The PDK used here is IHP SG13G2 with a modified .lib file: the timing, capacitance and power values were changed, while the .lef, .gds and wire RC files are unchanged. All results below are for the modified .lib, and differ from what the original PDK gives.

`config.mk`:
```
export PLATFORM = ihp-sg13g2
export DESIGN_NAME = dmem_port_arbiter
export DESIGN_NICKNAME = d
export VERILOG_FILES = /design/src/rtl/dmem_port_arbiter.sv
export SDC_FILE = /design/constraint.sdc
export NUM_CORES = 1
export LEC_CHECK = 0
export ABC_AREA = 1
export BUFFER_PORTS_ARGS = -buffer_cell sg13g2_buf_4
export CAP_MARGIN = 15
export CORE_MARGIN = 20
export CORE_UTILIZATION = 40
export DETAILED_ROUTE_END_ITERATION = 7
export GPL_TIMING_DRIVEN = 1
export LIB_FILES = /design/modified/sg13g2_stdcell_typ_1p20V_25C.lib
export PLACE_DENSITY = 0.77
export SYNTH_ARGS = -nofsm -noshare
export SYNTH_HDL_FRONTEND = slang
export SYNTH_SLANG_ARGS = --single-unit
```
`constraint.sdc`:
```
create_clock -name clk -period 1.8 [get_ports clk]
set_clock_uncertainty 0.15 [all_clocks]
set_input_delay 0 -clock clk [delete_from_list [all_inputs] [get_ports clk]]
set_output_delay 0 -clock clk [all_outputs]
set_load 0.005 [all_outputs]
```
`src/rtl/dmem_port_arbiter.sv`:
```
// Arbitrates the single data-memory port between the MEM-stage core access and an
// external burst requester. The core owns the port until an external command is accepted.
module dmem_port_arbiter #(
    parameter int LEN_W    = 4,
    parameter int MAX_WAIT = 8
) (
    input  logic             clk,
    input  logic             rst_n,
    input  logic             core_req,
    input  logic             core_we,
    input  logic [31:0]      core_addr,
    input  logic [3:0]       core_be,
    input  logic [31:0]      core_wd,
    output logic [31:0]      core_rd,
    output logic             core_stall,
    input  logic             ext_cmd_valid,
    output logic             ext_cmd_ready,
    input  logic             ext_cmd_we,
    input  logic [31:0]      ext_cmd_addr,
    input  logic [LEN_W-1:0] ext_cmd_len,
    output logic             ext_beat,
    input  logic [31:0]      ext_wdata,
    output logic             ext_rvalid,
    output logic [31:0]      ext_rdata,
    output logic             ext_busy,
    output logic             mem_we,
    output logic [31:0]      mem_a,
    output logic [3:0]       mem_be,
    output logic [31:0]      mem_wd,
    input  logic [31:0]      mem_rd
);

    localparam int WAIT_W = $clog2(MAX_WAIT + 1);
    localparam logic [WAIT_W-1:0] WAIT_LIMIT = WAIT_W'(MAX_WAIT);

    typedef enum logic {
        S_CORE,
        S_EXT
    } state_t;

    state_t            state_q, state_d;
    logic [WAIT_W-1:0] wait_cnt_q, wait_cnt_d;
    logic [LEN_W-1:0]  beat_cnt_q, beat_cnt_d;
    logic [LEN_W-1:0]  len_q, len_d;
    logic [31:0]       addr_q, addr_d;
    logic              we_q, we_d;
    logic              ext_rvalid_q, ext_rvalid_d;
    logic [31:0]       ext_rdata_q, ext_rdata_d;

    assign core_rd    = mem_rd;
    assign ext_rvalid = ext_rvalid_q;
    assign ext_rdata  = ext_rdata_q;

    always_comb begin
        state_d       = state_q;
        wait_cnt_d    = wait_cnt_q;
        beat_cnt_d    = beat_cnt_q;
        len_d         = len_q;
        addr_d        = addr_q;
        we_d          = we_q;
        ext_rvalid_d  = 1'b0;
        ext_rdata_d   = ext_rdata_q;
        ext_cmd_ready = 1'b0;
        ext_beat      = 1'b0;
        ext_busy      = 1'b0;
        core_stall    = 1'b0;
        mem_we        = 1'b0;
        mem_a         = core_addr;
        mem_be        = core_be;
        mem_wd        = core_wd;

        if (state_q == S_CORE) begin
            mem_we        = core_req & core_we;
            // Gated by rst_n so a command is never acknowledged while reset is held.
            ext_cmd_ready = rst_n & ext_cmd_valid & (!core_req | (wait_cnt_q == WAIT_LIMIT));
            if (ext_cmd_ready) begin
                addr_d     = ext_cmd_addr & 32'hFFFF_FFFC;
                len_d      = ext_cmd_len;
                we_d       = ext_cmd_we;
                beat_cnt_d = '0;
                wait_cnt_d = '0;
                state_d    = S_EXT;
            end else if (ext_cmd_valid && core_req) begin
                if (wait_cnt_q != WAIT_LIMIT) begin
                    wait_cnt_d = wait_cnt_q + 1'b1;
                end
            end else begin
                wait_cnt_d = '0;
            end
        end else begin
            ext_beat     = 1'b1;
            ext_busy     = 1'b1;
            core_stall   = core_req;
            mem_we       = we_q;
            mem_a        = addr_q + 32'({beat_cnt_q, 2'b00});
            mem_be       = 4'b1111;
            mem_wd       = ext_wdata;
            ext_rvalid_d = !we_q;
            if (!we_q) begin
                ext_rdata_d = mem_rd;
            end
            if (beat_cnt_q == len_q) begin
                state_d = S_CORE;
            end else begin
                beat_cnt_d = beat_cnt_q + 1'b1;
            end
        end
    end

    always_ff @(posedge clk or negedge rst_n) begin
        if (!rst_n) begin
            state_q      <= S_CORE;
            wait_cnt_q   <= '0;
            beat_cnt_q   <= '0;
            len_q        <= '0;
            addr_q       <= '0;
            we_q         <= 1'b0;
            ext_rvalid_q <= 1'b0;
            ext_rdata_q  <= '0;
        end else begin
            state_q      <= state_d;
            wait_cnt_q   <= wait_cnt_d;
            beat_cnt_q   <= beat_cnt_d;
            len_q        <= len_d;
            addr_q       <= addr_d;
            we_q         <= we_d;
            ext_rvalid_q <= ext_rvalid_d;
            ext_rdata_q  <= ext_rdata_d;
        end
    end

endmodule
```
`ihp-sg13g2_excerpts/config.mk`:
```
# Excerpt of ihp-sg13g2/config.mk
# The design's config.mk overrides what is set with ?=.
export DONT_USE_CELLS += \
sg13g2_lgcp_1 \
sg13g2_sighold \
sg13g2_slgcp_1 \
sg13g2_dfrbp_2
export IO_PLACER_V ?= Metal2
export IO_PLACER_H ?= Metal3
export MIN_ROUTING_LAYER    ?= Metal2
export MAX_ROUTING_LAYER    ?= Metal5
```
`ihp-sg13g2_excerpts/tech.lef`:
```
# Excerpt of ihp-sg13g2/lef/sg13g2_tech.lef
LAYER Metal2
  TYPE ROUTING ;
  DIRECTION VERTICAL ;
  PITCH 0.48 ;
  WIDTH 0.20 ;
END Metal2
LAYER Metal3
  TYPE ROUTING ;
  DIRECTION HORIZONTAL ;
  PITCH 0.42 ;
  WIDTH 0.20 ;
END Metal3
LAYER Metal4
  TYPE ROUTING ;
  DIRECTION VERTICAL ;
  PITCH 0.48 ;
  WIDTH 0.20 ;
END Metal4
LAYER Metal5
  TYPE ROUTING ;
  DIRECTION HORIZONTAL ;
  PITCH 0.42 ;
  WIDTH 0.20 ;
END Metal5
# Excerpt of ihp-sg13g2/lef/sg13g2_stdcell.lef
SITE CoreSite
  CLASS CORE ;
  SIZE 0.48 BY 3.78 ;
END CoreSite
```
`ihp-sg13g2_excerpts/setRC.tcl`:
```
# Excerpt of ihp-sg13g2/setRC.tcl
# Resistance in kohm and capacitance in pF, per um of wire. Final timing uses extracted values instead.
set_layer_rc -layer Metal2 -resistance 2.53519E-03 -capacitance 1.69121E-04
set_layer_rc -layer Metal3 -resistance 1.54329E-03 -capacitance 1.82832E-04
set_layer_rc -layer Metal4 -resistance 6.31424E-04 -capacitance 1.66454E-04
set_layer_rc -layer Metal5 -resistance 6.84051E-04 -capacitance 8.57431E-05
set_wire_rc -signal -resistance 2.07259E-03 -capacitance 1.73072E-04
set_wire_rc -clock -resistance 2.48603E-03 -capacitance 1.44812E-04
```
`ihp-sg13g2_excerpts/modified/cells.lib`:
```
/* modified .lib (not the original values) */
/* An excerpt, not the whole library; the values are the modified ones that the flow read. Cells:
   for some kinds of gate, the type with the most total area after synthesis of run 1. It also
   covers part of the worst setup path after synthesis of run 1. Some of that path's arcs have their
   delay table, with only the index points near the path's slews and loads. Of an arc's conditions,
   only those that set its delay on the path are kept. The other tables are samples, cut to their
   first index points. Everything else is left out. */
/* /design/modified/sg13g2_stdcell_typ_1p20V_25C.lib (modified) */
library (sg13g2_stdcell_typ_1p20V_25C) {
  delay_model : table_lookup;
  capacitive_load_unit (1,pf);
  leakage_power_unit : "1pW";
  time_unit : "1ns";
  voltage_unit : "1V";
  input_threshold_pct_fall : 50;
  input_threshold_pct_rise : 50;
  nom_voltage : 1.2;
  output_threshold_pct_fall : 50;
  output_threshold_pct_rise : 50;
  slew_lower_threshold_pct_fall : 20;
  slew_lower_threshold_pct_rise : 20;
  slew_upper_threshold_pct_fall : 80;
  slew_upper_threshold_pct_rise : 80;
  power_lut_template (POWER_7x7ds1) {
    variable_1 : input_transition_time;
    variable_2 : total_output_net_capacitance;
  }
  lu_table_template (TIMING_DELAY_7x7ds1) {
    variable_1 : input_net_transition;
    variable_2 : total_output_net_capacitance;
  }
  power_lut_template (passive_POWER_7x1ds1) {
    variable_1 : input_transition_time;
  }
  cell (sg13g2_a21oi_1) {
    area : 9.072;
    cell_leakage_power : 167.136;
    pin (Y) {
      direction : "output";
      function : "!((A1*A2)+B1)";
    }
    pin (A1) {
      direction : "input";
      capacitance : 0.0030742;
      rise_capacitance : 0.00304564;
      fall_capacitance : 0.00310276;
    }
    pin (A2) {
      direction : "input";
      capacitance : 0.00311048;
      rise_capacitance : 0.00315774;
      fall_capacitance : 0.00306322;
    }
    pin (B1) {
      direction : "input";
      capacitance : 0.00293586;
      rise_capacitance : 0.00300778;
      fall_capacitance : 0.00286395;
    }
  }
  cell (sg13g2_a21oi_2) {
    area : 14.5152;
    pin (Y) {
      direction : "output";
      function : "!((A1*A2)+B1)";
      timing () {
        related_pin : "A1";
        timing_sense : negative_unate;
        timing_type : combinational;
        cell_rise (TIMING_DELAY_7x7ds1) {
          index_1 ("0.0186, 0.0966, 0.174");
          index_2 ("0.001, 0.0468");
          values ( \
            "0.0384203, 0.160668", \
            "0.0605681, 0.189804", \
            "0.0722156, 0.214219" \
          );
        }
      }
    }
    pin (A1) {
      direction : "input";
      capacitance : 0.0059293;
      rise_capacitance : 0.00587327;
      fall_capacitance : 0.00598532;
    }
    pin (A2) {
      direction : "input";
      capacitance : 0.00620189;
      rise_capacitance : 0.00629479;
      fall_capacitance : 0.00610898;
    }
    pin (B1) {
      direction : "input";
      capacitance : 0.00575291;
      rise_capacitance : 0.00589728;
      fall_capacitance : 0.00560853;
    }
  }
  cell (sg13g2_and2_1) {
    area : 9.072;
    cell_leakage_power : 189.902;
    pin (X) {
      direction : "output";
      function : "(A*B)";
      timing () {
        related_pin : "A";
        timing_sense : positive_unate;
        timing_type : combinational;
        cell_rise (TIMING_DELAY_7x7ds1) {
          index_1 ("0.0186, 0.0966, 0.174");
          index_2 ("0.001, 0.0234");
          values ( \
            "0.0543639, 0.110767", \
            "0.0807595, 0.137961", \
            "0.098081, 0.15596" \
          );
        }
      }
    }
    pin (A) {
      direction : "input";
      capacitance : 0.0020849;
      rise_capacitance : 0.00208638;
      fall_capacitance : 0.00208341;
    }
    pin (B) {
      direction : "input";
      capacitance : 0.00207962;
      rise_capacitance : 0.00212339;
      fall_capacitance : 0.00203585;
    }
  }
  cell (sg13g2_buf_1) {
    area : 7.2576;
    cell_leakage_power : 111.42;
    pin (X) {
      direction : "output";
      function : "A";
    }
    pin (A) {
      direction : "input";
      capacitance : 0.00251236;
      rise_capacitance : 0.00254493;
      fall_capacitance : 0.0024798;
    }
  }
  cell (sg13g2_buf_4) {
    area : 14.5152;
    pin (X) {
      direction : "output";
      function : "A";
      timing () {
        related_pin : "A";
        timing_sense : positive_unate;
        timing_type : combinational;
        cell_fall (TIMING_DELAY_7x7ds1) {
          index_1 ("0.0186, 0.0966");
          index_2 ("0.001, 0.0936");
          values ( \
            "0.0680646, 0.138044", \
            "0.108831, 0.17991" \
          );
        }
      }
    }
    pin (A) {
      direction : "input";
      capacitance : 0.00410939;
      rise_capacitance : 0.00428371;
      fall_capacitance : 0.00393507;
    }
  }
  cell (sg13g2_dfrbpq_1) {
    area : 48.9888;
    cell_leakage_power : 530.937;
    pin (Q) {
      direction : "output";
      function : "IQ";
      timing () {
        related_pin : "CLK";
        timing_sense : non_unate;
        timing_type : rising_edge;
        cell_rise (TIMING_DELAY_7x7ds1) {
          index_1 ("0.0186, 0.0966");
          index_2 ("0.001, 0.0234, 0.039");
          values ( \
            "0.123486, 0.175029, 0.209249", \
            "0.153168, 0.205165, 0.239476" \
          );
        }
      }
    }
    pin (CLK) {
      direction : "input";
      capacitance : 0.00202187;
      rise_capacitance : 0.00216763;
      fall_capacitance : 0.00185181;
      internal_power () {
        rise_power (passive_POWER_7x1ds1) {
          index_1 ("0.0186, 0.0966, 0.174");
          values ( \
            "0.00673855, 0.0065029, 0.00651901" \
          );
        }
      }
    }
    pin (D) {
      direction : "input";
      capacitance : 0.00103632;
      rise_capacitance : 0.00102896;
      fall_capacitance : 0.0010437;
    }
    pin (RESET_B) {
      direction : "input";
      capacitance : 0.00371326;
      rise_capacitance : 0.00372051;
      fall_capacitance : 0.00370722;
    }
    ff (IQ,IQN) {
      clear : "RESET_B'";
      clocked_on : "CLK";
      next_state : "D";
    }
  }
  cell (sg13g2_inv_1) {
    area : 5.4432;
    cell_leakage_power : 68.0435;
    pin (Y) {
      direction : "output";
      function : "!(A)";
      timing () {
        related_pin : "A";
        timing_sense : negative_unate;
        timing_type : combinational;
        cell_rise (TIMING_DELAY_7x7ds1) {
          index_1 ("0.0186, 0.0966");
          index_2 ("0.001, 0.0234");
          values ( \
            "0.0183026, 0.0755582", \
            "0.0354517, 0.113367" \
          );
        }
      }
    }
    pin (A) {
      direction : "input";
      capacitance : 0.00223661;
      rise_capacitance : 0.00227698;
      fall_capacitance : 0.00219625;
    }
  }
  cell (sg13g2_mux2_1) {
    area : 18.144;
    cell_leakage_power : 403.996;
    pin (X) {
      direction : "output";
      function : "(!S*A0)+(S*A1)";
      timing () {
        related_pin : "A0";
        timing_sense : positive_unate;
        timing_type : combinational;
        cell_rise (TIMING_DELAY_7x7ds1) {
          index_1 ("0.0186, 0.0966, 0.174");
          index_2 ("0.001, 0.0234");
          values ( \
            "0.0660981, 0.125182", \
            "0.0958103, 0.155173", \
            "0.116029, 0.176139" \
          );
        }
      }
      internal_power () {
        related_pin : "S";
        rise_power (POWER_7x7ds1) {
          index_1 ("0.0186, 0.0966");
          index_2 ("0.001, 0.0234");
          values ( \
            "0.00680758, 0.00709303", \
            "0.00673907, 0.00701005" \
          );
        }
      }
    }
    pin (A0) {
      direction : "input";
      capacitance : 0.00241908;
      rise_capacitance : 0.00245602;
      fall_capacitance : 0.00238213;
    }
    pin (A1) {
      direction : "input";
      capacitance : 0.00250961;
      rise_capacitance : 0.0025464;
      fall_capacitance : 0.00247282;
    }
    pin (S) {
      direction : "input";
      capacitance : 0.00439377;
      rise_capacitance : 0.00443403;
      fall_capacitance : 0.00435351;
    }
  }
  cell (sg13g2_nand2_1) {
    area : 7.2576;
    cell_leakage_power : 77.9958;
    pin (Y) {
      direction : "output";
      function : "!(A*B)";
    }
    pin (A) {
      direction : "input";
      capacitance : 0.00236646;
      rise_capacitance : 0.00240066;
      fall_capacitance : 0.00233226;
    }
    pin (B) {
      direction : "input";
      capacitance : 0.00244206;
      rise_capacitance : 0.00253874;
      fall_capacitance : 0.00234536;
    }
  }
  cell (sg13g2_nand2_2) {
    area : 10.8864;
    pin (Y) {
      direction : "output";
      function : "!(A*B)";
      timing () {
        related_pin : "A";
        timing_sense : negative_unate;
        timing_type : combinational;
        cell_fall (TIMING_DELAY_7x7ds1) {
          index_1 ("0.0186, 0.0966, 0.174");
          index_2 ("0.001, 0.0468");
          values ( \
            "0.0294245, 0.136196", \
            "0.0515841, 0.180078", \
            "0.064087, 0.218194" \
          );
        }
      }
    }
    pin (A) {
      direction : "input";
      capacitance : 0.00458513;
      rise_capacitance : 0.00466106;
      fall_capacitance : 0.0045092;
    }
    pin (B) {
      direction : "input";
      capacitance : 0.00468477;
      rise_capacitance : 0.00488089;
      fall_capacitance : 0.00448864;
    }
  }
  cell (sg13g2_nor2_1) {
    area : 7.2576;
    cell_leakage_power : 91.2159;
    pin (Y) {
      direction : "output";
      function : "!(A+B)";
    }
    pin (A) {
      direction : "input";
      capacitance : 0.00343597;
      rise_capacitance : 0.00340376;
      fall_capacitance : 0.00346817;
    }
    pin (B) {
      direction : "input";
      capacitance : 0.00329854;
      rise_capacitance : 0.00338183;
      fall_capacitance : 0.00321523;
    }
  }
  cell (sg13g2_nor2b_2) {
    area : 12.7008;
    pin (Y) {
      direction : "output";
      function : "!(A+!B_N)";
      timing () {
        related_pin : "A";
        timing_sense : negative_unate;
        timing_type : combinational;
        cell_rise (TIMING_DELAY_7x7ds1) {
          index_1 ("0.0186, 0.0966");
          index_2 ("0.001, 0.0468, 0.078");
          values ( \
            "0.0337941, 0.18361, 0.282801", \
            "0.0564358, 0.222467, 0.321813" \
          );
        }
      }
    }
    pin (A) {
      direction : "input";
      capacitance : 0.00640896;
      rise_capacitance : 0.00658562;
      fall_capacitance : 0.00623232;
    }
    pin (B_N) {
      direction : "input";
      capacitance : 0.00302893;
      rise_capacitance : 0.00307927;
      fall_capacitance : 0.00297859;
    }
  }
  cell (sg13g2_o21ai_1) {
    area : 9.072;
    cell_leakage_power : 153.234;
    pin (Y) {
      direction : "output";
      function : "!((A1+A2)*B1)";
      timing () {
        related_pin : "A1";
        timing_sense : negative_unate;
        timing_type : combinational;
        cell_rise (TIMING_DELAY_7x7ds1) {
          index_1 ("0.0186, 0.0966");
          index_2 ("0.001, 0.0234");
          values ( \
            "0.0581521, 0.194555", \
            "0.082953, 0.222748" \
          );
        }
      }
      internal_power () {
        related_pin : "B1";
        rise_power (POWER_7x7ds1) {
          index_1 ("0.0186, 0.0966");
          index_2 ("0.001, 0.0234");
          values ( \
            "0.00115651, 0.00150723", \
            "0.00105178, 0.00134604" \
          );
        }
      }
    }
    pin (A1) {
      direction : "input";
      capacitance : 0.00374242;
      rise_capacitance : 0.00384524;
      fall_capacitance : 0.0036396;
    }
    pin (A2) {
      direction : "input";
      capacitance : 0.00370807;
      rise_capacitance : 0.00391557;
      fall_capacitance : 0.00350056;
    }
    pin (B1) {
      direction : "input";
      capacitance : 0.00356269;
      rise_capacitance : 0.00366258;
      fall_capacitance : 0.0034628;
    }
  }
  cell (sg13g2_xnor2_1) {
    area : 14.5152;
    cell_leakage_power : 208.401;
    pin (Y) {
      direction : "output";
      function : "!(A^B)";
      timing () {
        related_pin : "B";
        timing_sense : positive_unate;
        timing_type : combinational;
        when : "A";
        cell_fall (TIMING_DELAY_7x7ds1) {
          index_1 ("0.0186, 0.0966");
          index_2 ("0.001, 0.0234");
          values ( \
            "0.0928025, 0.210515", \
            "0.134106, 0.254931" \
          );
        }
      }
    }
    pin (A) {
      direction : "input";
      capacitance : 0.00489096;
      rise_capacitance : 0.00491983;
      fall_capacitance : 0.00486208;
    }
    pin (B) {
      direction : "input";
      capacitance : 0.00442683;
      rise_capacitance : 0.00444536;
      fall_capacitance : 0.0044083;
    }
  }
}
```
Results with the modified .lib:
# Cells and area after synthesis of run 1, for the excerpt's cell types
synth_cell_usage:
  columns: ["cell_type", "n", "total_area_um2"]
  rows:
  - ["dfrbpq_1", 77, 3772.1]
  - ["mux2_1", 77, 1397.1]
  - ["o21ai_1", 52, 471.7]
  - ["nand2_1", 59, 428.2]
  - ["buf_1", 53, 384.7]
  - ["nor2_1", 34, 246.8]
  - ["inv_1", 45, 244.9]
  - ["a21oi_1", 19, 172.4]
  - ["xnor2_1", 10, 145.2]
  - ["and2_1", 9, 81.6]
  - ["buf_4", 4, 58.1]
  - ["nand2_2", 5, 54.4]
  - ["nor2b_2", 3, 38.1]
  - ["a21oi_2", 1, 14.5]
  - ["types not in the excerpt (12)", 56, 609.6]
  - ["total", 504, 8119.4]

# Worst setup path after synthesis of run 1, arc by arc
# No wires, ideal clock.
synth_path_start:
  path_type: "register -> output"
  launch_clk_at_ns: 0.0000
synth_path_arcs:
  columns: ["cell_type", "pins", "edge_in_out", "in_slew_ns", "load_cap_pF", "cell_delay_ns", "t_out_ns"]
  rows:
  - ["dfrbpq_1", "CLK->Q", "rise->rise", 0.0000, 0.0097, 0.1363, 0.1363]
  - ["buf_8", "A->X", "rise->rise", 0.0398, 0.0271, 0.0833, 0.2196]
  - ["nand2_2", "A->Y", "rise->fall", 0.0304, 0.0109, 0.0566, 0.2762]
  - ["o21ai_1", "A1->Y", "fall->rise", 0.0491, 0.0104, 0.1259, 0.4021]
  - ["nand2_2", "A->Y", "rise->fall", 0.1219, 0.0083, 0.0775, 0.4797]
  - ["a21oi_2", "A1->Y", "fall->rise", 0.0578, 0.0123, 0.0805, 0.5601]
  - ["nand4_1", "A->Y", "rise->fall", 0.0716, 0.0039, 0.1050, 0.6651]
  - ["buf_4", "A->X", "fall->fall", 0.0938, 0.0165, 0.1193, 0.7844]
  - ["nor2b_2", "A->Y", "fall->rise", 0.0328, 0.0095, 0.0661, 0.8505]
  - ["nand4_1", "A->Y", "rise->fall", 0.0648, 0.0039, 0.1024, 0.9529]
  - ["buf_4", "A->X", "fall->fall", 0.0944, 0.0165, 0.1196, 1.0725]
  - ["nor2b_2", "A->Y", "fall->rise", 0.0328, 0.0097, 0.0668, 1.1393]
  - ["buf_8", "A->X", "rise->rise", 0.0657, 0.0240, 0.0957, 1.2350]
  - ["nand4_1", "A->Y", "rise->fall", 0.0301, 0.0039, 0.0897, 1.3247]
  - ["buf_4", "A->X", "fall->fall", 0.0961, 0.0178, 0.1214, 1.4461]
  - ["nor2b_2", "A->Y", "fall->rise", 0.0338, 0.0141, 0.0820, 1.5281]
  - ["nand2_2", "A->Y", "rise->fall", 0.0852, 0.0068, 0.0642, 1.5923]
  - ["xnor2_1", "B->Y", "fall->fall", 0.0472, 0.0031, 0.1191, 1.7114]
  - ["a21oi_1", "A1->Y", "fall->rise", 0.0540, 0.0050, 0.0744, 1.7858]
synth_capture:
  t_arrival_ns: 1.7858
  required_time_ns: 1.6500
  slack_ns: -0.1358

Results with the modified .lib:
==> flow_metrics.py, run 1 <==
metrics = {
    "run_status": {
        "status": "finished with violations",
        "violations": "max-fanout violations, negative setup slack",
    },
    "synthesis": {
        "netlist_area_sq_um": 8119,
        "ys.flop_type": "dfrbpq_1",
        "synth_top_cell_by_area": "dfrbpq_1",
        "syn_nets": 678,
        "synth_cell_type_count": 26,
        "synth_top_cells_by_count": "77 x dfrbpq_1, 77 x mux2_1, 59 x nand2_1",
        "synth.top_cell.area_share_pct": 46.46,
        "yosys_warnings": 1,
        "ys_seq_elements": 77,
        "yosysSeqAreaShare_pct": 46.46,
        "syn_inst": 504,
        "netlist_top_cells_area": "dfrbpq_1 46%, mux2_1 17%, o21ai_1 5.8%",
        "syn_area_per_cell_sq_um": 16.11,
    },
    "cts": {
        "cts_tree": "done",
        "numCtsBuffers": 17,
        "clk_latency_ns": 0.33,
        "root_buffer": "buf_8",
        "htreeDepth": 4,
        "clock-sinks": 77,
        "clk_path_buf_depth": 2,
        "cts.reportedPaths.clkPinSlew_ns": 0.03,
    },
    "critical_path": {
        "rr_startpoint": "wait_cnt_q[0]$_DFFE_PN0P_",
        "startpoint": "beat_cnt_q[1]$_DFFE_PN0P_",
        "endpoint_kind": "output port",
        "critPathRequiredTime_ns": 1.65,
        "critical_path.max_fanout": 4,
        "critical_path_arrival_ns": 2.17,
        "critical_path_class": "reg2out",
        "startpoint_type": "register",
        "reg2reg_depth": 9,
    },
    "timing": {
        "max_freq_mhz": 430.5,
        "period_needed_ns": 2.323,
        "max_slew.worst_pin.slew_ns": 0.2819,
        "hold_viol": 0,
        "fin_ws_ns": -0.5231,
        "finalSetupViolations": 21,
        "drv_slew": 0,
        "maxSlewHeadroom_pct": 88.76,
        "rsz0062_at_grt": "true",
        "post-route-period-util_pct": 129.1,
        "drv_fanout": 1,
    },
    "final_layout": {
        "drive_gt1_share_pct": 39.29,
        "final_cells": 929,
        "syn2layout_area_growth_pct": 81.90,
        "antenna_cells": 0,
        "nets": 1102,
        "design_area_sq_um": 14770,
    },
    "floorplan": {
        "die_h_um": 182.5,
        "start_util_pct": 42.00,
        "dieArea_sq_um": 33300,
        "core_sq_um": 19330,
        "std_cell_rows": 36,
        "die_w_um": 182.5,
        "ios": 312,
        "tap_cells": 0,
    },
    "pwr": {
        "power_density_nw_per_um2": 544.6,
        "leakagePower_nw": 468.5,
        "worst_ir_drop_vdd_uv": 4948,
    },
    "hold_path": {
        "whs_path_depth": 3,
        "hold_class": "in2out",
        "hold_start": "core_addr[0]",
    },
    "global_routing": {
        "antenna_found_initial": 0,
        "grt_pass1_vias": 5408,
        "grt_overflow_total": 0,
        "grt_use_total_pct": 11.34,
        "grt_pass1_wl_mm": 42.12,
        "grt_max_degree": 17,
    },
    "drt": {
        "vias": 5057,
        "drc": 0,
        "drt_iter0_drc": 233,
        "drt-wirelength-per-cell_um": 30.76,
        "viasPerCell": 5.443,
        "antenna_left": 0,
        "wl_mm": 28.57,
        "firstDrtPassIters": 4,
    },
    "placement": {
        "io_buffers": 309,
        "dp_cells": 818,
        "place_area_sq_um": 12590,
        "gp_congestion": 0.5932,
        "dp_slack_ns": -0.1216,
        "dp_hpwl_mm": 22.71,
    },
    "run": {
        "drv_cap": 0,
    },
}
stage by stage:
stage	utilization (%)	TNS (ns)	power (mW)	hold WS [ns]
floorplan	-	-0.4898	4.000	-0.1022
global placement	65.10	-0.04614	5.915	-0.009973
detailed placement	65.10	-0.6584	5.997	-0.009894
CTS	76.90	-7.622	8.133	0.04361
global route	76.39	-10.18	8.527	0.05422
finish	76.39	-6.785	8.043	0.04883
placed cells by master (no fill, tap or decap), types with 5 or more instances in the layout:
| master | count |
|---|---|
| nand3_1 | 18 |
| buf_16 | 16 |
| inv_1 | 45 |
| buf_2 | 8 |
| nand2b_1 | 9 |
| nor2_2 | 5 |
| buf_1 | 69 |
| a21o_1 | 5 |
| inv_2 | 6 |
| and2_1 | 9 |
| dfrbpq_1 | 75 |
| a21oi_1 | 19 |
| mux2_1 | 77 |
| nand2_2 | 10 |
| o21ai_1 | 52 |
| nand4_1 | 6 |
| buf_4 | 311 |
| nand2_1 | 54 |
| nor2_1 | 29 |
| xnor2_1 | 10 |
| dlygate4sd3_1 | 76 |
logic make-up (layout without fill, tap and decap cells):
group	Yosys count	in the layout	share of synthesized area, %
flip-flops	77	77	46.46
AO/OA/AOI/OAI	78	78	9.028
AND/OR/NAND/NOR	151	151	15.26
multiplexers	77	77	17.21
XOR/XNOR	12	12	2.145
buffers and inverters	109	534	9.899
final timing paths:
| kind | endpoint | slack (ns) |
|---|---|---|
| hold / removal | mem_a[0] | 0.05 |
| min in group asynchronous | ext_rdata[21]$_DFFE_PN0P_ | 0.13 |
| setup reg to reg | addr_q[21]$_DFFE_PN0P_ | 0.14 |
| setup / recovery | mem_a[28] | -0.52 |
| hold reg to reg | ext_rdata[29]$_DFFE_PN0P_ | 0.11 |
| max in group asynchronous | addr_q[21]$_DFFE_PN0P_ | 0.53 |
power breakdown:
group          total (mW)  internal (mW)  switching [mW]
Sequential           2.42           2.10           0.317
Clock                1.80           1.24           0.555
Combinational        3.82           2.16            1.67
state kept, by name (all words and copies together), names as in the netlist:
signal / cells
addr_q: 30
ext_rvalid: 1
len_q: 4
wait_cnt_q: 4
we_q: 1
state_q: 1
ext_rdata: 32
beat_cnt_q: 4
repair_timing:
action | in CTS | in global routing
endpoints found under the setup margin | 20 | 34
hold buffers | 77 | 0
setup buffers | 35 | 8
pin swaps | 8 | 14
gates resized for setup | 8 | 12
endpoints found under the hold margin | 115 | 0
critical path, cell delays in order, from the launching register on:
cell and delay [ns]:
dfrbpq_2 0.16, nor2_2 0.05, o21ai_1 0.12, nand2_2 0.09, a21oi_2 0.07, nand4_1 0.11, buf_2 0.13, nor2b_2 0.07
nand4_1 0.16, nor2b_2 0.10, nand4_1 0.11, buf_2 0.14, nor2b_2 0.12, nand2_2 0.09, xnor2_1 0.13, a21oi_1 0.08
buf_4 0.11
per-layer routing:
metal / routed length [um] / vias up / share of wire [%] / global-route usage (%)
Metal5: 0 / - / 0 / 0
Metal4: 565 / 0 / 2.0 / 0.1212
Metal3: 10060 / 96 / 35 / 14.53
Metal2: 17940 / 2414 / 63 / 32.95
Metal1: - / 2547 / - / -
area by class of cell:
cell class | count | area (sq um)
multi-input cells | 318 | 3580
repair buffers | 466 | 6376
clock buffers | 17 | 749.3
clock inverters | 3 | 16.33
flip-flops and latches | 77 | 3776
inverters | 48 | 272.2
fillers | 767 | 4565
(Power assumes the default switching activity.)
==> run 2: changes to the inputs <==
SKIP_CTS_REPAIR_TIMING = 1   (was not set)
Results with the modified .lib:
==> flow_metrics.py, run 2 (synthesis results as in run 1) <==
metrics = {
    "run_status": {
        "status": "finished with violations",
        "violations": "max-fanout violations, negative setup slack",
    },
    "final_layout": {
        "final_cells": 952,
        "syn2layout_area_growth_pct": 83.42,
        "final_cell_mix": "310 x buf_4, 95 x buf_1, 77 x mux2_1",
        "antenna_cells": 0,
        "multi_input_area_sq_um": 3574,
        "drive_gt1_share_pct": 38.34,
        "final-seq-area_sq_um": 3779,
        "fillers": 758,
        "design_area_sq_um": 14890,
        "final_common_cell": "buf_4",
        "largest_register_ffs": 32,
        "nets": 1125,
    },
    "critical_path": {
        "rr_startpoint": "wait_cnt_q[0]$_DFFE_PN0P_",
        "startpoint_type": "register",
        "reg2reg_depth": 9,
        "r2r_slack_ns": 0.16,
        "critical_path.max_fanout": 2,
        "critical_path_class": "reg2out",
        "critPathRequiredTime_ns": 1.65,
        "endpoint_kind": "output port",
        "reg2reg_to": "addr_q[22]$_DFFE_PN0P_",
        "critical_path_arrival_ns": 2.36,
    },
    "placement": {
        "gp_congestion": 0.5932,
        "io_buffers": 309,
        "place_area_sq_um": 12590,
        "dp_hpwl_mm": 22.71,
        "dp_cells": 818,
    },
    "pwr": {
        "power_density_nw_per_um2": 556.1,
        "leakagePower_nw": 464.0,
        "worst_ir_drop_vdd_uv": 8199,
    },
    "drt": {
        "drt_iter0_drc": 301,
        "antenna_left": 0,
        "vias": 5182,
        "drt-wirelength-per-cell_um": 30.55,
        "wl_mm": 29.08,
        "viasPerCell": 5.443,
        "drc": 0,
        "firstDrtPassIters": 4,
    },
    "global_routing": {
        "grt_use_total_pct": 10.27,
        "grt_pass1_vias": 4921,
        "grt_pass1_wl_mm": 37.92,
        "grt_max_degree": 17,
        "grt_overflow_total": 0,
        "antenna_found_initial": 0,
    },
    "floorplan": {
        "std_cell_rows": 36,
        "tap_cells": 0,
        "core_sq_um": 19330,
        "dieArea_sq_um": 33300,
        "start_util_pct": 42.00,
        "die_w_um": 182.5,
        "die_h_um": 182.5,
        "ios": 312,
    },
    "timing": {
        "maxSlewHeadroom_pct": 89.00,
        "drv_slew": 0,
        "max_freq_mhz": 397.8,
        "drv_fanout": 1,
        "max_slew.worst_pin.slew_ns": 0.2758,
        "finalSetupViolations": 25,
        "post-route-period-util_pct": 139.7,
        "hold_viol": 0,
        "rsz0062_at_grt": "true",
        "fin_ws_ns": -0.7139,
        "period_needed_ns": 2.514,
    },
    "cts": {
        "htreeDepth": 4,
        "clk_latency_ns": 0.34,
        "root_buffer": "buf_8",
        "numCtsBuffers": 17,
        "clk_path_buf_depth": 2,
        "cts.reportedPaths.clkPinSlew_ns": 0.03,
        "clock-sinks": 77,
        "cts_tree": "done",
    },
    "run": {
        "drv_cap": 0,
    },
    "hold_path": {
        "hold_class": "in2out",
        "min_to": "mem_a[0]",
        "whs_path_depth": 3,
        "hold_start": "core_addr[0]",
    },
}
==> run 2: per-stage QoR <==
step | TNS [ns] | power, mW | utilization (%) | hold slack (ns) | setup WS [ns]
floorplan | -0.4898 | 4.000 | - | -0.1022 | -0.1292
global placement | -0.04614 | 5.915 | 65.10 | -0.009973 | -0.03622
detailed placement | -0.6584 | 5.997 | 65.10 | -0.009894 | -0.1216
CTS | -6.555 | 7.841 | 69.06 | -0.3430 | -0.4970
global route | -13.83 | 8.758 | 77.03 | 0.05422 | -0.8717
finish | -9.307 | 8.282 | 77.03 | 0.04844 | -0.7139
==> run 2: power by group <==
group,total [mW],internal (mW),switching [mW]
Clock,1.80,1.25,0.554
Sequential,2.42,2.11,0.314
Combinational,4.06,2.27,1.79
Total,8.28,5.62,2.66
==> run 2: worst max-delay path by stage <==
stage                         startpoint        end  slack, ns  cells after the start
4_1_cts        beat_cnt_q[1]$_DFFE_PN0P_  mem_a[28]      -0.50                     16
2_1_floorplan  beat_cnt_q[0]$_DFFE_PN0P_  mem_a[30]      -0.13                     19
5_1_grt        beat_cnt_q[0]$_DFFE_PN0P_   mem_a[5]      -0.87                     21
3_5_place_dp   beat_cnt_q[1]$_DFFE_PN0P_  mem_a[28]      -0.12                     16
6_report       beat_cnt_q[0]$_DFFE_PN0P_   mem_a[5]      -0.71                     21
3_3_place_gp       addr_q[4]$_DFFE_PN0P_  mem_a[28]      -0.04                     17
==> run 2: worst max-delay path, cell delays in order, from the launching register on <==
cell and delay, ns:
dfrbpq_2 0.15, nand2_2 0.06, o21ai_1 0.13, buf_1 0.11, buf_1 0.08, buf_1 0.08, buf_1 0.09, buf_1 0.09
buf_1 0.08, buf_1 0.10, buf_1 0.10, buf_1 0.08, buf_1 0.08, buf_1 0.07, buf_1 0.08, buf_1 0.08
buf_1 0.10, nand2_1 0.08, nand2_2 0.04, xor2_1 0.14, a21oi_1 0.08, buf_4 0.10
==> run 2: final cells by class <==
cell class              instances  area share, %
clock buffers                  17          5.032
flip-flops and latches         77          25.38
inverters                      48          1.815
multi-input cells             318          24.00
clock inverters                 3         0.1096
repair buffers                489          43.66
==> run 2: per-layer routing <==
layer | global-route usage [%] | routed length (um) | share of wire, % | vias to the layer above
Metal1 | - | - | - | 2593
Metal3 | 13.94 | 10230 | 35 | 131
Metal2 | 28.83 | 18050 | 62 | 2458
Metal5 | 0 | 0 | 0 | -
Metal4 | 0.1212 | 798 | 2.7 | 0
==> run 3: changes to the inputs <==
ABC_AREA = not set   (was 1)
PLACE_DENSITY = 0.76   (was 0.77)
Results with the modified .lib:
==> flow_metrics.py, run 3 <==
metrics = {
    "synthesis": {
        "synth_top_cells_by_count": "100 x mux2_1, 77 x dfrbpq_1, 58 x buf_1",
        "netlist_area_sq_um": 8635,
        "ys_seq_elements": 77,
        "ys.flop_type": "dfrbpq_1",
        "yosys_warnings": 1,
        "syn_nets": 678,
        "synth_top_cell_by_area": "dfrbpq_1",
        "syn_area_per_cell_sq_um": 17.13,
        "synth.top_cell.area_share_pct": 43.69,
        "yosysSeqAreaShare_pct": 43.69,
        "syn_inst": 504,
        "synth_cell_type_count": 30,
        "netlist_top_cells_area": "dfrbpq_1 44%, mux2_1 21%, buf_1 4.9%",
        "yosysMostFrequentCell": "mux2_1",
    },
    "timing": {
        "rsz0062_at_grt": "true",
        "max_slew.worst_pin.slew_ns": 0.2643,
        "finalSetupViolations": 0,
        "setup-tns-final_ns": 0,
        "max_freq_mhz": 567.6,
        "maxSlewHeadroom_pct": 89.46,
        "hold_viol": 0,
        "drv_fanout": 1,
        "fin_ws_ns": 0.03813,
        "post-route-period-util_pct": 97.88,
        "period_needed_ns": 1.762,
        "drv_slew": 0,
        "holdWs_ns": 0.07245,
    },
    "cts": {
        "cts_tree": "done",
        "htreeDepth": 4,
        "root_buffer": "buf_8",
        "clk_latency_ns": 0.33,
        "clock-sinks": 77,
        "clk_path_buf_depth": 2,
        "numCtsBuffers": 17,
        "cts.reportedPaths.clkPinSlew_ns": 0.03,
    },
    "floorplan": {
        "core_sq_um": 21030,
        "ios": 312,
        "dieArea_sq_um": 34940,
        "std_cell_rows": 38,
        "die_w_um": 186.9,
        "tap_cells": 0,
        "start_util_pct": 41.06,
        "die_h_um": 186.9,
    },
    "pwr": {
        "total_power_mw": 8.257,
        "seqPwrFrac_pct": 30.6,
        "p_clk_share_pct": 21.6,
        "leakagePower_nw": 551.2,
        "worst_ir_drop_vdd_uv": 20280,
        "internal-power_mw": 5.603,
        "swShare_pct": 32.13,
        "power_frac_comb_pct": 47.8,
        "power_density_nw_per_um2": 543.3,
        "switchingPower_mw": 2.653,
    },
    "global_routing": {
        "antenna_found_initial": 0,
        "grt_max_degree": 17,
        "grt_overflow_total": 0,
        "grt_pass1_wl_mm": 36.75,
        "grt_pass1_vias": 4760,
        "grt_use_total_pct": 9.477,
    },
    "critical_path": {
        "critical_path_arrival_ns": 1.61,
        "critPathRequiredTime_ns": 1.65,
        "critical_path.max_fanout": 8,
        "critical_path_class": "reg2out",
        "reg2reg_depth": 7,
        "endpoint_kind": "output port",
        "startpoint_type": "register",
    },
    "drt": {
        "antenna_left": 0,
        "wl_mm": 28.11,
        "firstDrtPassIters": 4,
        "viasPerCell": 5.557,
        "drc": 0,
        "drt_iter0_drc": 271,
        "vias": 5090,
        "drt-wirelength-per-cell_um": 30.68,
    },
    "final_layout": {
        "design_area_sq_um": 15200,
        "final_util_pct": 72.27,
        "final_cell_mix": "311 x buf_4, 100 x mux2_1, 71 x dlygate4sd3_1",
        "final_common_cell": "buf_4",
        "largest_register_ffs": 32,
        "drive_gt1_share_pct": 38.97,
        "final_cells": 916,
        "nets": 1089,
        "syn2layout_area_growth_pct": 76.00,
        "antenna_cells": 0,
    },
    "hold_path": {
        "hold_class": "in2out",
        "whs_path_depth": 3,
    },
    "placement": {
        "gp_congestion": 0.6035,
        "dp_hpwl_mm": 22.74,
        "place_area_sq_um": 13050,
        "dp_slack_ns": 0.2028,
        "dp_cells": 803,
        "io_buffers": 309,
    },
    "run_status": {
        "status": "finished with violations",
        "violations": "max-fanout violations",
    },
    "run": {
        "drv_cap": 0,
    },
}
==> run 3: cell count changes after synthesis, moves of 6 or more <==
cell / delta
nand3_1: +9
buf_2: +10
mux2_1: +23
nand2b_1: -9
nand2_1: -24
and2_1: +10
inv_1: -33
or4_1: +12
nand4_1: +6
nor2_1: -15
xnor2_1: +7
o21ai_1: -12
==> run 3: final timing paths <==
path                                      startpoint  slack, ns                         to
min                                     core_addr[1]       0.07                   mem_a[1]
max reg2reg                wait_cnt_q[1]$_DFFE_PN0P_       0.40     addr_q[11]$_DFFE_PN0P_
max                           addr_q[14]$_DFFE_PN0P_       0.04                  mem_a[22]
min reg2reg                wait_cnt_q[3]$_DFFE_PN0P_       0.08  wait_cnt_q[3]$_DFFE_PN0P_
min in group asynchronous                      rst_n       0.13     addr_q[15]$_DFFE_PN0P_
max in group asynchronous                      rst_n       0.47   ext_rdata[7]$_DFFE_PN0P_
==> run 3: kinds of logic (layout without fill, tap and decap cells) <==
kind of cell,after synthesis,after routing,share of synthesized area (%)
multiplexers,100,100,21.01
XOR/XNOR,23,23,3.866
buffers and inverters,82,494,6.934
AND/OR/NAND/NOR,156,156,17.13
flip-flops,77,77,43.69
AO/OA/AOI/OAI,66,66,7.373
==> run 3: final cells by class <==
class | instances | area, sq um
Sequential cell | 77 | 3788
Inverter | 13 | 76.20
Timing Repair Buffer | 461 | 6303
Fill cell | 860 | 5831
Multi-Input combinational cell | 345 | 4264
Clock inverter | 3 | 16.33
Clock buffer | 17 | 749.3
==> run 3: worst max-delay path, cell delays in order (launching register included) <==
cell	delay (ns)
dfrbpq_2	0.16
nand4_1	0.13
buf_2	0.14
nor2_2	0.09
buf_8	0.12
nand4_1	0.19
buf_1	0.13
o21ai_1	0.08
nand3_1	0.13
buf_4	0.12
==> run 3: power groups by stage <==
stage               Combinational, mW  Sequential, mW  Clock [mW]
floorplan                        1.79            2.36           0
global placement                 3.64            2.49           0
detailed placement               3.74            2.52           0
CTS                              3.76            2.51        1.81
global route                     4.27            2.60        1.87
finish                           3.94            2.53        1.79
==> run 3: layer usage <==
layer	routed length [um]	global-route usage (%)	part of all wire (%)
Metal4	510	0.01300	1.8
Metal2	15790	24.94	56
Metal5	0	0	0
Metal3	11800	14.15	42
